`config.mk`:
```
export PLATFORM = asap7
export DESIGN_NAME = hdb3_txctl
export DESIGN_NICKNAME = d
export VERILOG_FILES = /design/src/rtl/hdb3_txctl.sv
export SDC_FILE = /design/constraint.sdc
export NUM_CORES = 1
export LEC_CHECK = 0
export BUFFER_PORTS_ARGS = -buffer_cell BUFx4_ASAP7_75t_R
export CELL_PAD_IN_SITES_DETAIL_PLACEMENT = 0
export CELL_PAD_IN_SITES_GLOBAL_PLACEMENT = 1
export CORE_MARGIN = 1
export CORE_UTILIZATION = 30
export CORNER = WC
export CTS_BUF_LIST = BUFx8_ASAP7_75t_R
export CTS_CLUSTER_SIZE = 40
export DETAILED_ROUTE_END_ITERATION = 12
export GPL_TIMING_DRIVEN = 0
export PLACE_DENSITY_LB_ADDON = 0.1
export SETUP_SLACK_MARGIN = 20.0
export SLEW_MARGIN = 20
export SYNTH_ARGS = -nofsm -noshare
export SYNTH_HDL_FRONTEND = slang
export SYNTH_SLANG_ARGS = --single-unit
```
`constraint.sdc`:
```
# times in ps, capacitances in fF
create_clock -name clk -period 960 [get_ports clk]
set_input_delay 240 -clock clk [delete_from_list [all_inputs] [get_ports clk]]
set_output_delay 240 -clock clk [all_outputs]
set_load 1 [all_outputs]
```
`src/rtl/hdb3_txctl.sv`:
```
// HDB3 / AMI line-code transmitter: 4-symbol look-ahead window with B00V / 000V
// substitution, alternating-mark pulse generation and a saturating substitution counter.
module hdb3_txctl #(
   parameter int CNTW = 16
) (
   input  logic            clk,
   input  logic            rst,
   input  logic            ien,
   input  logic            serin,
   input  logic            hdb3en,
   input  logic            aisins,
   input  logic            cntclr,
   output logic            opos,
   output logic            oneg,
   output logic [CNTW-1:0] subcnt
);

   typedef enum logic [1:0] {
      SYM_ZERO = 2'd0,
      SYM_ONE  = 2'd1,
      SYM_B    = 2'd2,
      SYM_V    = 2'd3
   } sym_t;

   sym_t            d3_r, d2_r, d1_r, d0_r;
   sym_t            n3_s, n2_s, n1_s, n0_s;
   logic            lastpol_r;
   logic            pcnt_r;
   logic            pcnt_s;
   logic [1:0]      fill_r;
   logic            pulse_s;
   logic            pol_s;
   logic            bit_s;
   logic            subst_s;
   logic            opos_r;
   logic            oneg_r;
   logic [CNTW-1:0] subcnt_r;

   function automatic logic run_of_zeros(input sym_t a, input sym_t b, input sym_t c,
                                         input logic newbit);
      return (a == SYM_ZERO) && (b == SYM_ZERO) && (c == SYM_ZERO) && !newbit;
   endfunction

   // Emission of the oldest symbol: pulse polarity and pulse-parity update
   always_comb begin
      pulse_s = 1'b0;
      pol_s   = lastpol_r;
      pcnt_s  = pcnt_r;
      case (d3_r)
         SYM_ONE, SYM_B: begin
            pulse_s = 1'b1;
            pol_s   = ~lastpol_r;
            pcnt_s  = ~pcnt_r;
         end
         SYM_V: begin
            pulse_s = 1'b1;
            pol_s   = lastpol_r;
            pcnt_s  = 1'b0;
         end
         default: begin
            pulse_s = 1'b0;
            pol_s   = lastpol_r;
            pcnt_s  = pcnt_r;
         end
      endcase
   end

   // Window shift/load and substitution; the window is only examined once it
   // holds four real line bits, so the reset-filled zeros never trigger a B00V.
   always_comb begin
      bit_s   = serin | aisins;
      n3_s    = d2_r;
      n2_s    = d1_r;
      n1_s    = d0_r;
      n0_s    = bit_s ? SYM_ONE : SYM_ZERO;
      subst_s = hdb3en && (fill_r == 2'd3) && run_of_zeros(d2_r, d1_r, d0_r, bit_s);
      if (subst_s) begin
         n0_s = SYM_V;
         if (pcnt_s == 1'b0) begin
            n3_s = SYM_B;
         end else begin
            n3_s = d2_r;
         end
      end else begin
         n0_s = bit_s ? SYM_ONE : SYM_ZERO;
         n3_s = d2_r;
      end
   end

   // Window, line outputs and polarity state; all frozen between strobes
   always_ff @(posedge clk or negedge rst) begin
      if (!rst) begin
         d3_r      <= SYM_ZERO;
         d2_r      <= SYM_ZERO;
         d1_r      <= SYM_ZERO;
         d0_r      <= SYM_ZERO;
         opos_r    <= 1'b0;
         oneg_r    <= 1'b0;
         lastpol_r <= 1'b0;
         pcnt_r    <= 1'b0;
         fill_r    <= 2'd0;
      end else if (ien) begin
         d3_r      <= n3_s;
         d2_r      <= n2_s;
         d1_r      <= n1_s;
         d0_r      <= n0_s;
         opos_r    <= pulse_s & pol_s;
         oneg_r    <= pulse_s & ~pol_s;
         lastpol_r <= pol_s;
         pcnt_r    <= pcnt_s;
         if (fill_r != 2'd3) begin
            fill_r <= fill_r + 2'd1;
         end else begin
            fill_r <= fill_r;
         end
      end else begin
         d3_r      <= d3_r;
      end
   end

   // Saturating substitution counter; clear has priority and ignores the strobe
   always_ff @(posedge clk or negedge rst) begin
      if (!rst) begin
         subcnt_r <= {CNTW{1'b0}};
      end else if (cntclr) begin
         subcnt_r <= {CNTW{1'b0}};
      end else if (ien && subst_s && (subcnt_r != {CNTW{1'b1}})) begin
         subcnt_r <= subcnt_r + {{(CNTW-1){1'b0}}, 1'b1};
      end else begin
         subcnt_r <= subcnt_r;
      end
   end

   assign opos   = opos_r;
   assign oneg   = oneg_r;
   assign subcnt = subcnt_r;

endmodule

```
=== Word-level counts from Yosys, hierarchy flattened ===
Index checks and enable logic that the tools add are counted.

* Bitwise gates (word level): 6
* Reductions and logical operators: 15
* $add $sub $neg: 2
* Multiplexer cells: 9
* Eq/ne operators: 6

{| class="wikitable"
|+ Operator list
! cell !! count
|-
| 16-bit two-way mux || 2
|-
| 16-bit by 1-bit adder with 16-bit output (second input constant) || 1
|-
| 16-bit inequality test (second input constant) || 1
|-
| 1-bit logical AND || 7
|-
| 2-bit equality test (second input constant) || 3
|-
| 2-bit zero test || 3
|-
| 2-bit two-way mux || 3
|-
| 1-bit two-way mux || 3
|-
| 1-bit inverter || 3
|-
| 3-bit OR reduction || 1
|-
| 2-bit by 1-bit adder with 2-bit output (second input constant) || 1
|-
| 1-bit AND || 2
|-
| 2-bit by 1-bit equality test with 1-bit output (second input constant) || 1
|-
| 2-bit inequality test (second input constant) || 1
|-
| 1-bit one-hot mux with 2 select lines || 1
|-
| 2-bit AND reduction || 1
|-
| 2-bit nonzero test || 1
|-
| 2-bit OR reduction || 1
|-
| 1-bit zero test || 1
|-
| 1-bit OR || 1
|}

* Bits of input ports: 7
* Flip-flop bits (word level): 30

=== Logic depth before layout (Yosys ltp) ===
Gate-level depths: netlist of run 1.

* Depth after elaboration: 9
* Mapped depth: 8
* Gate-level depth less buffers: 5

=== Worst setup path after synthesis of run 1 ===
OpenSTA, ideal clock, no wires.

* Path type: input to register
* From: input port hdb3en
* To: register subcnt_r[14] (netlist: subcnt[14])
* Path slack: 368.6 ps
* Data arrival time: 559.0 ps
* Buffers on the path: 2
* Cell stages on the path: 7
* Cell sequence: AND4x1 -> AND4x1 -> AND3x1 -> BUFx6f -> AND5x1 -> OA211x2 -> BUFx6f

* Longest elaborated chain between the ends: 5

{| class="wikitable"
|+ Ends and longest elaborated chain
! what !! RTL line !! RTL
|-
| start: declaration || 10 || <nowiki>input logic hdb3en,</nowiki>
|-
| 1-bit logical AND (2 in a row) || 76 || <nowiki>subst_s = hdb3en && (fill_r == 2'd3) && run_of_zeros(d2_r, d1_r, d0_r, bit_s);</nowiki>
|-
| 1-bit logical AND (2 in a row) || 127 || <nowiki>end else if (ien && subst_s && (subcnt_r != {CNTW{1'b1}})) begin</nowiki>
|-
| 2-bit nonzero test (no line) || - ||
|-
| end signal: assignment || 126 || <nowiki>subcnt_r <= {CNTW{1'b0}};</nowiki>
|-
| end signal: assignment || 128 || <nowiki>subcnt_r <= subcnt_r + {{(CNTW-1){1'b0}}, 1'b1};</nowiki>
|-
| end signal: assignment || 130 || <nowiki>subcnt_r <= subcnt_r;</nowiki>
|-
| end: declaration || 37 || <nowiki>logic [CNTW-1:0] subcnt_r;</nowiki>
|}

No other way between the ends.
A chain may end at the register's enable or synchronous reset.

=== Final worst setup path of run 1 ===
Same ends and word-level chain as after synthesis.

==> impl_metrics.json, run 1 <==
{
  "synth_cells": 172,
  "yosys_warnings": 1,
  "final_cell_mix": "INVx1 (30), DFFASRHQNx1 (30), TIEHIx1 (30), BUFx4 (23), OA21x2 (11)",
  "dp_cells": 290,
  "tns_ps": 0,
  "required_ps": 996,
  "crit_chain": "BUFx4 > AND4x1 > AND4x1 > AND3x1 > BUFx6f > AND5x1 > OA211x2 > BUFx6f",
  "irDropWorstVdd_mv": 0.7392,
  "swShare": 0.2774,
  "worstMarginPinSlew_ps": 109.8,
  "report.final.slew_viol_count": 0,
  "rsz0062_at_grt": "no",
  "drt-initial-drc-count": 37,
  "p_int_uw": 45.87,
  "synth_top_area_frac": 0.4676,
  "ys_ff_latch": 30,
  "hold_path_class": "flip-flop to flip-flop",
  "powerDensity_nw_per_um2": 2075,
  "arrival_ps": 611,
  "ys_types": 28,
  "cts-root-buf": "BUFx8",
  "maxCapViolations": 0,
  "clock_sinks": 30,
  "drc": 0,
  "numCtsBuffers": 5,
  "stdcell_area_um2": 30.82,
  "syn_area_per_cell_um2": 0.1414,
  "worst_slack_ps": 384.7,
  "hpwlAfterDp_um": 353.6,
  "finalPower_uw": 63.96,
  "yosysSeqAreaShare": 0.4676,
  "core-area_um2": 79.87,
  "synth_area_leader_cell": "DFFASRHQNx1",
  "ioPinCount": 25,
  "grt_usage": 0.05047,
  "cp-start-kind": "primary input",
  "routabilityCongestion": 0.5602,
  "fin_skew_ps": 2.515,
  "fmax_mhz": 1738,
  "antenna_cells": 0,
  "period_share": 0.5992,
  "path_max_fanout": 10,
  "synth.area.top_cells": "DFFASRHQNx1 (47%), INVx1 (5.0%), OA21x2 (4.6%)",
  "drt-pass1-iter-count": 3,
  "routed_via_density": 5.727,
  "dieHeight_um": 11.00,
  "clk_pin_slew_worst_paths_ps": 19,
  "clock_latency_ps": 65,
  "ant_nets": 0,
  "crit_family": "simple AND/OR/NAND/NOR gates",
  "worstHoldStart": "d0_r[1]",
  "dieArea_um2": 121.1,
  "period_minus_slack_ps": 575.3,
  "grt_pass1_vias": 1636,
  "crit_path_start": "hdb3en",
  "netlist_area_um2": 24.32,
  "critPathKind": "primary input to flip-flop",
  "die_w_um": 11.00,
  "seqPwrFrac": 0.397,
  "num-nets-final": 238,
  "cts_hold_buf": 0,
  "portBuffers": 23,
  "max_slew_margin": 0.6568,
  "hold_viol_final": 0,
  "dpl_cell_area_um2": 29.86,
  "initial_core_util": 0.3045,
  "cp_slowest_stage_delay_ps": 79,
  "status": "finished clean",
  "areaGrowthSynthToFinish_pct": 26.74,
  "switching_power_uw": 17.74,
  "dr_total_vias": 1701,
  "grt_pass1_wl_um": 784,
  "rows": 33,
  "finalSetupViolations": 0,
  "cts_tree": "done",
  "drt-total-wl_um": 465,
  "post_cts_resized": 0,
  "pwr-share-comb": 0.228,
  "layout-drive-gt1-share": 0.3247,
  "clockBufferDepth": 2,
  "crit_buf_inv": 3,
  "wire_per_inst_um": 1.566,
  "grt_max_degree": 31,
  "end_kind": "flip-flop",
  "p_clk_frac": 0.374,
  "p_leak_nw": 351.6,
  "reg2reg_from": "subcnt[0]",
  "instances_no_fill": 297,
  "place_ws_ps": 318.0,
  "htree_levels": 2,
  "cts_setup_buffers": 0,
  "grt-ovfl-total": 0,
  "cpMaxStageDelayCell": "AND4x1"
}
-- routing by layer --
layer,vias to the layer above,global-route usage,wire (um)
M7,-,0,0
M6,0,0,0
M5,0,0.01683,13
M4,20,0.01884,24
M3,57,0.09700,220
M2,960,0.1146,206
M1,664,-,-
-- worst paths after layout --
| path | end | slack, ps | depth (start not counted) |
|---|---|---|---|
| max | subcnt[14] | 385 | 8 |
| min | d0_r[1] | 90 | 1 |
| max reg2reg | subcnt[11] | 454 | 7 |
| min reg2reg | d0_r[1] | 90 | 1 |
| max in group asynchronous | fill_r[1] | 736 | 1 |
| min in group asynchronous | subcnt[3] | 194 | 1 |
-- stage by stage --
stage               hold slack (ps)    util
floorplan                     83.85       -
global placement              88.48  0.3739
detailed placement            90.13  0.3739
CTS                           90.30  0.3859
global route                  92.62  0.3859
finish                        89.55  0.3859
-- synthesized netlist by cell type, drive strengths merged --
cell type / number
DFFASRHQN: 30
INV: 28
BUF: 13
OA21: 11
AO21: 9
OR3: 9
AND2: 8
AND3: 8
NOR2: 7
AOI21: 5
NAND2: 5
OA211: 5
OR4: 5
AND5: 4
OAI21: 4
OR2: 4
XNOR2: 4
AND4: 3
AO221: 2
OR5: 2
AO31: 1
AOI211: 1
AOI221: 1
NAND3: 1
TIEHI: 1
XOR2: 1
-- power by group through the flow --
stage	Clock, mW	Combinational, mW	Sequential (mW)
finish	0.0240	0.0146	0.0254
detailed placement	0	0.0147	0.0258
floorplan	0	0.0113	0.0256
CTS	0.0245	0.0148	0.0254
global route	0.0253	0.0155	0.0256
global placement	0	0.0147	0.0258
-- registers in the layout (all words and copies together) (netlist names), 2 cells and up --
register,flops
d0_r,2
d1_r,2
d2_r,2
d3_r,2
fill_r,2
subcnt,16
-- worst register-to-register path, stage delays in order (launching register included) --
cell,delay (ps)
DFFASRHQNx1,118
OR5x1,73
BUFx3,40
OR4x1,77
NAND3x1,41
BUFx3,52
OR3x1,39
AND3x1,39
-- cells by family (layout without fill, tap and decap cells) --
| kind of cell | after synthesis | after routing | synth area share |
|---|---|---|---|
| xor gates and xnor gates | 5 | 5 | 0.03297 |
| DFF | 30 | 30 | 0.4676 |
| other | 1 | 30 | 0.001799 |
| AOI/OAI and AO/OA | 39 | 39 | 0.1829 |
| and+or+nand+nor | 56 | 56 | 0.2164 |
| buffers and inverters | 41 | 71 | 0.09832 |
-- layout make-up --
class | count | area (um^2)
Clock buffer | 5 | 0.8748
Buffer | 13 | 1.166
Timing Repair Buffer | 23 | 2.347
Tap cell | 66 | 1.925
Sequential cell | 30 | 11.37
Inverter | 28 | 1.225
Clock inverter | 2 | 0.08748
Fill cell | 433 | 49.05
Multi-Input combinational cell | 100 | 10.51
Tie cell | 30 | 1.312
(Power assumes the default switching activity.)
==> run 2, diff against run 1 <==
ABC_AREA = 1   (was not set)
clock period = 515 ps   (was 960 ps; I/O delays follow)
==> run 2 against run 1 <==
Combinational power up 120%; register-to-register slack worse by 380 ps; clock skew up 0.55 ps; sequential share of layout area down 6.1 points; worst setup slack worse by 310 ps; clock power up 120%; power up 110%; first-iteration DRC count down 76%; critical path depth up 1; synthesized cell count up 31%; non-clock buffer count down 8.
==> impl_metrics.json, run 2 <==
{
  "status": "finished clean",
  "yosys.cell_count.top_type": "NOR2x1",
  "period_minus_slack_ps": 441.6,
  "drt-total-wl_um": 574,
  "synth_common_cells": "NOR2x1 (36), INVx1 (33), NAND2x1 (31), DFFASRHQNx1 (30), AOI21x1 (17)",
  "arrival_ps": 478,
  "clk_pin_slew_worst_paths_ps": 21,
  "crit_chain": "NOR2x2 > NAND2x2 > NOR2x2 > NAND2x2 > INVx2 > AOI21x1 > BUFx6f > OAI21x1 > NAND2x2",
  "clockBufferDepth": 2,
  "grt_usage": 0.05022,
  "dieHeight_um": 12.02,
  "irDropWorstVdd_mv": 1.072,
  "p_clk_frac": 0.391,
  "cp-start-kind": "flip-flop",
  "cts_setup_buffers": 0,
  "cts_hold_buf": 0,
  "routabilityCongestion": 0.5273,
  "netlist_area_um2": 30.12,
  "path_max_fanout": 10,
  "swShare": 0.3038,
  "nFillCells": 518,
  "core-area_um2": 97.10,
  "portBuffers": 22,
  "final_cell_mix": "NOR2x1 (36), INVx1 (34), NAND2x1 (31), DFFASRHQNx1 (30), TIEHIx1 (30)",
  "htree_levels": 2,
  "rows": 36,
  "seqPwrFrac": 0.372,
  "grt_pass1_vias": 1850,
  "critPathKind": "flip-flop to flip-flop",
  "cp_common_cell": "NAND2x2",
  "async_reset_ff_frac": 1.000,
  "rsz0062_at_grt": "no",
  "drt-pass1-iter-count": 4,
  "p_leak_nw": 382.4,
  "yosys_warnings": 1,
  "numCtsBuffers": 5,
  "layout-drive-gt1-share": 0.2386,
  "hold_path_class": "primary input to asynchronous set/reset pin",
  "yosysSeqAreaShare": 0.3775,
  "cts_tree": "done",
  "synth_cells": 226,
  "instances_no_fill": 357,
  "clock_latency_ps": 66,
  "routed_via_density": 5.431,
  "max_slew_margin": 0.6261,
  "clock_sinks": 30,
  "fin_skew_ps": 3.060,
  "num-nets-final": 291,
  "largest_register_ffs": 16,
  "ys_ff_latch": 30,
  "die_w_um": 12.02,
  "dp_cells": 349,
  "cp_slowest_stage_delay_ps": 109,
  "grt_max_degree": 31,
  "ioPinCount": 25,
  "p_int_uw": 92.50,
  "antenna_cells": 0,
  "post_cts_resized": 0,
  "synth_area_leader_cell": "DFFASRHQNx1",
  "hold_viol_final": 0,
  "maxCapViolations": 0,
  "hpwlAfterDp_um": 432.4,
  "areaGrowthSynthToFinish_pct": 22.46,
  "fmax_mhz": 2265,
  "ys_types": 22,
  "finalSetupViolations": 0,
  "tns_ps": 0,
  "report.final.slew_viol_count": 0,
  "initial_core_util": 0.3102,
  "wire_per_inst_um": 1.608,
  "dr_total_vias": 1939,
  "ys.flop_type": "DFFASRHQNx1",
  "worstMarginPinSlew_ps": 119.7,
  "pwr-share-comb": 0.238,
  "powerDensity_nw_per_um2": 3617,
  "drt-initial-drc-count": 9,
  "dieArea_um2": 144.5,
  "switching_power_uw": 40.53,
  "synth_top_area_frac": 0.3775,
  "cpMaxStageDelayCell": "DFFASRHQNx1",
  "layout_commonest_cell": "NOR2x1",
  "end_kind": "flip-flop",
  "drc": 0,
  "cts-root-buf": "BUFx8",
  "synth.area.top_cells": "DFFASRHQNx1 (38%), NOR2x1 (10%), NAND2x1 (9.0%)",
  "syn_area_per_cell_um2": 0.1333,
  "grt-ovfl-total": 0,
  "required_ps": 551,
  "period_share": 0.8575,
  "ant_nets": 0,
  "grt_pass1_wl_um": 927
}
-- run 2: changes by cell type after synthesis, moves of 10 or more --
cell,before,now
AOI21x1,5,17
NAND2x1,5,31
NOR2x1,7,36
OAI21x1,4,14
-- run 2: critical path, delay by kind of cell (launching register included) --
family | cells | cell delay [ps]
and+or+nand+nor | 5 | 181
buffers and inverters | 2 | 61
DFF | 1 | 109
AOI/OAI and AO/OA | 2 | 53
-- run 2: path summary, 6_finish.rpt --
kind,from,to,slack [ps],cells past startpoint
min reg2reg,oneg,oneg,84,1
min in group clk,oneg,oneg,84,1
max in group asynchronous,rst,d2_r[1],402,1
max,subcnt[0],subcnt[14],73,9
max reg2reg,subcnt[0],subcnt[14],73,9
min,rst,subcnt[4],83,1
-- run 2: stage by stage --
step	area, um^2	power, mW	hold WS [ps]	util	worst slack (ps)
final	36.89	0.1334	83.37	0.3799	73.40
after global routing	36.89	0.1387	85.71	0.3799	50.51
after CTS	36.89	0.1349	84.28	0.3799	68.94
after detailed placement	35.74	0.08246	84.10	0.3680	30.80
after global placement	35.74	0.08253	84.26	0.3680	29.49
after floorplan	31.39	0.07441	79.68	-	87.89
-- run 2: final cells by class --
class | instances | area (um^2) | share of cell area
buffer | 6 | 0.6561 | 0.01779
clock inverter | 2 | 0.1021 | 0.002767
timing repair buffer | 22 | 2.245 | 0.06087
tap | 72 | 2.100 | 0.05692
clock buffer | 6 | 1.050 | 0.02846
inverter | 35 | 1.560 | 0.04229
tie | 30 | 1.312 | 0.03557
sequential | 30 | 11.37 | 0.3083
multi-input combinational | 154 | 16.49 | 0.4470
-- run 2: metal layers --
metal / wire (um) / track usage / part of all wire
M2: 249 / 0.1121 / 0.43
M3: 282 / 0.1016 / 0.49
M4: 26 / 0.01656 / 0.045
M5: 15 / 0.01431 / 0.026
M7: 0 / 0 / 0
M6: 0 / 0 / 0
-- run 2: logic make-up after synthesis --
family                 share of synthesized area
AO/OA/AOI/OAI                             0.1801
XOR/XNOR                                 0.03195
buffers and inverters                    0.07357
flip-flops                                0.3775
other                                   0.001452
AND/OR/NAND/NOR                           0.3354
-- run 2: power groups by stage --
stage	Sequential (mW)	Clock [mW]	Combinational [mW]
6_report	0.0496	0.0521	0.0317
5_1_grt	0.0500	0.0549	0.0339
4_1_cts	0.0497	0.0532	0.0321
3_5_place_dp	0.0504	0	0.0320
3_3_place_gp	0.0505	0	0.0320
2_1_floorplan	0.0500	0	0.0244
==> run 3, diff against run 2 <==
CORE_UTILIZATION = 44   (was 30)
RECOVER_POWER = 25   (was not set)
==> run 3 against run 2 <==
Sequential power about the same; via count is 0.57% lower; clock skew down 0.24 ps; critical path depth stayed put; global-route usage is 1.3 points higher; critical endpoint unchanged; highest routed layer unchanged.
==> impl_metrics.json, run 3 (synthesis gave the netlist of run 2 again) <==
{
  "routabilityCongestion": 0.5179,
  "p_leak_nw": 382.7,
  "core-area_um2": 66.48,
  "grt_max_degree": 31,
  "routed_via_density": 5.588,
  "multiInputGateArea_um2": 16.49,
  "worst_slack_ps": 73.28,
  "final_util": 0.5498,
  "period_share": 0.8577,
  "ioPinCount": 25,
  "maxCapViolations": 0,
  "initial_core_util": 0.4531,
  "tns_ps": 0,
  "hpwlAfterDp_um": 393.8,
  "grt_pass1_vias": 1868,
  "num-nets-final": 291,
  "finalPower_uw": 134.3,
  "dieArea_um2": 105.6,
  "clk_pin_slew_worst_paths_ps": 22,
  "hold_viol_final": 0,
  "nFillCells": 374,
  "reg2reg_depth": 9,
  "antenna_cells": 0,
  "post_cts_resized": 0,
  "portBuffers": 22,
  "arrival_ps": 481,
  "drt-initial-drc-count": 25,
  "reg2reg_from": "subcnt[9]",
  "period_minus_slack_ps": 441.7,
  "worst_r2r_endpoint": "subcnt[14]",
  "critical_path.endpoint": "subcnt[14]",
  "crit_path_start": "subcnt[9]",
  "ant_nets": 0,
  "grt_usage": 0.06372,
  "drc": 0,
  "grt-ovfl-total": 0,
  "dr_total_vias": 1928,
  "numCtsBuffers": 5,
  "fmax_mhz": 2264,
  "rsz0062_at_grt": "no",
  "clock_sinks": 30,
  "fin_skew_ps": 2.817,
  "place_ws_ps": 33.17,
  "wire_per_inst_um": 1.490,
  "irDropWorstVdd_mv": 1.010,
  "cts_hold_buf": 0,
  "end_kind": "flip-flop",
  "largest_register_ffs": 16,
  "powerDensity_nw_per_um2": 3676,
  "crit_chain": "NOR2x1 > NAND2x1 > NOR2x1 > NAND2x2 > INVx2 > AOI21x1 > BUFx6f > OAI21x1 > NAND2x2",
  "cp-start-kind": "flip-flop",
  "seqCellArea_um2": 11.37,
  "grt_pass1_wl_um": 860,
  "cpMaxStageDelayCell": "DFFASRHQNx1",
  "drt-total-wl_um": 514,
  "hold_path_class": "flip-flop to flip-flop",
  "clock_latency_ps": 67,
  "required_ps": 554,
  "worstMarginPinSlew_ps": 204.8,
  "critPathKind": "flip-flop to flip-flop",
  "areaGrowthSynthToFinish_pct": 21.35,
  "path_max_fanout": 10,
  "status": "finished clean",
  "dieHeight_um": 10.27,
  "die_w_um": 10.27,
  "max_slew_margin": 0.3599,
  "cts_setup_buffers": 0,
  "clockBufferDepth": 2,
  "drt-pass1-iter-count": 3,
  "finalSetupViolations": 0,
  "cts-root-buf": "BUFx8",
  "rows": 30,
  "final_cell_mix": "NOR2x1 (36), INVx1 (33), NAND2x1 (31), DFFASRHQNx1 (30), TIEHIx1 (30)",
  "layout-drive-gt1-share": 0.2421,
  "report.final.slew_viol_count": 0,
  "htree_levels": 2,
  "cts_tree": "done",
  "layout_commonest_cell": "NOR2x1",
  "reg2reg_slack_ps": 73,
  "cp_slowest_stage_delay_ps": 122
}
run 3: cell types whose count changed in the layout (fill, tap and decap cells not counted):
cell,previous run,this run
INVx3,0,2
BUFx2,3,4
BUFx4,22,21
INVx1,34,33
INVx2,3,2
run 3: per-stage QoR:
stage / std cells / instance area, um^2 / hold WS [ps]
floorplan: 255 / 31.39 / 79.68
finish: 345 / 36.55 / 82.94
global placement: 337 / 35.39 / 83.69
CTS: 345 / 36.58 / 82.61
detailed placement: 337 / 35.39 / 83.60
global route: 345 / 36.55 / 85.43
run 3: cell type report:
cell class	instances	area share
multi-input cells	154	0.4511
repair buffers	22	0.06063
clock buffers	6	0.02872
plain buffers	6	0.01795
well taps	60	0.04787
inverters	35	0.04268
tie cells	30	0.03590
flip-flops and latches	30	0.3111
clock inverters	2	0.003989
run 3: report_power, final:
group	internal, mW	total, mW	leakage (nW)	switching (mW)
logic	0.0153	0.0316	297	0.0161
registers	0.0456	0.0496	63.8	0.00386
clock network	0.0321	0.0531	21.9	0.0211
run 3: routing by layer:
layer  GRT usage  share of wire  vias to the layer above  routed length, um
M1             -              -                      784                  -
M3        0.1144           0.45                       52                231
M7             0              0                        -                  0
M4       0.01834          0.056                       21                 29
M2        0.1539           0.45                     1071                233
M6             0              0                        0                  0
M5       0.02687          0.037                        0                 19
run 3: worst min path at each step:
| stage | start | end | cells after the start |
|---|---|---|---|
| after global routing | oneg | oneg | 1 |
| after detailed placement | oneg | oneg | 1 |
| after CTS | rst | subcnt[4] | 1 |
| after floorplan | oneg | oneg | 1 |
| after global placement | oneg | oneg | 1 |
| final | oneg | oneg | 1 |
run 3: worst max-delay path, delay by kind of cell, from the launching register on:
family	cells	cell delay, ps
compound gates	2	52
simple gates	5	175
flops	1	122
buf+inv	2	61
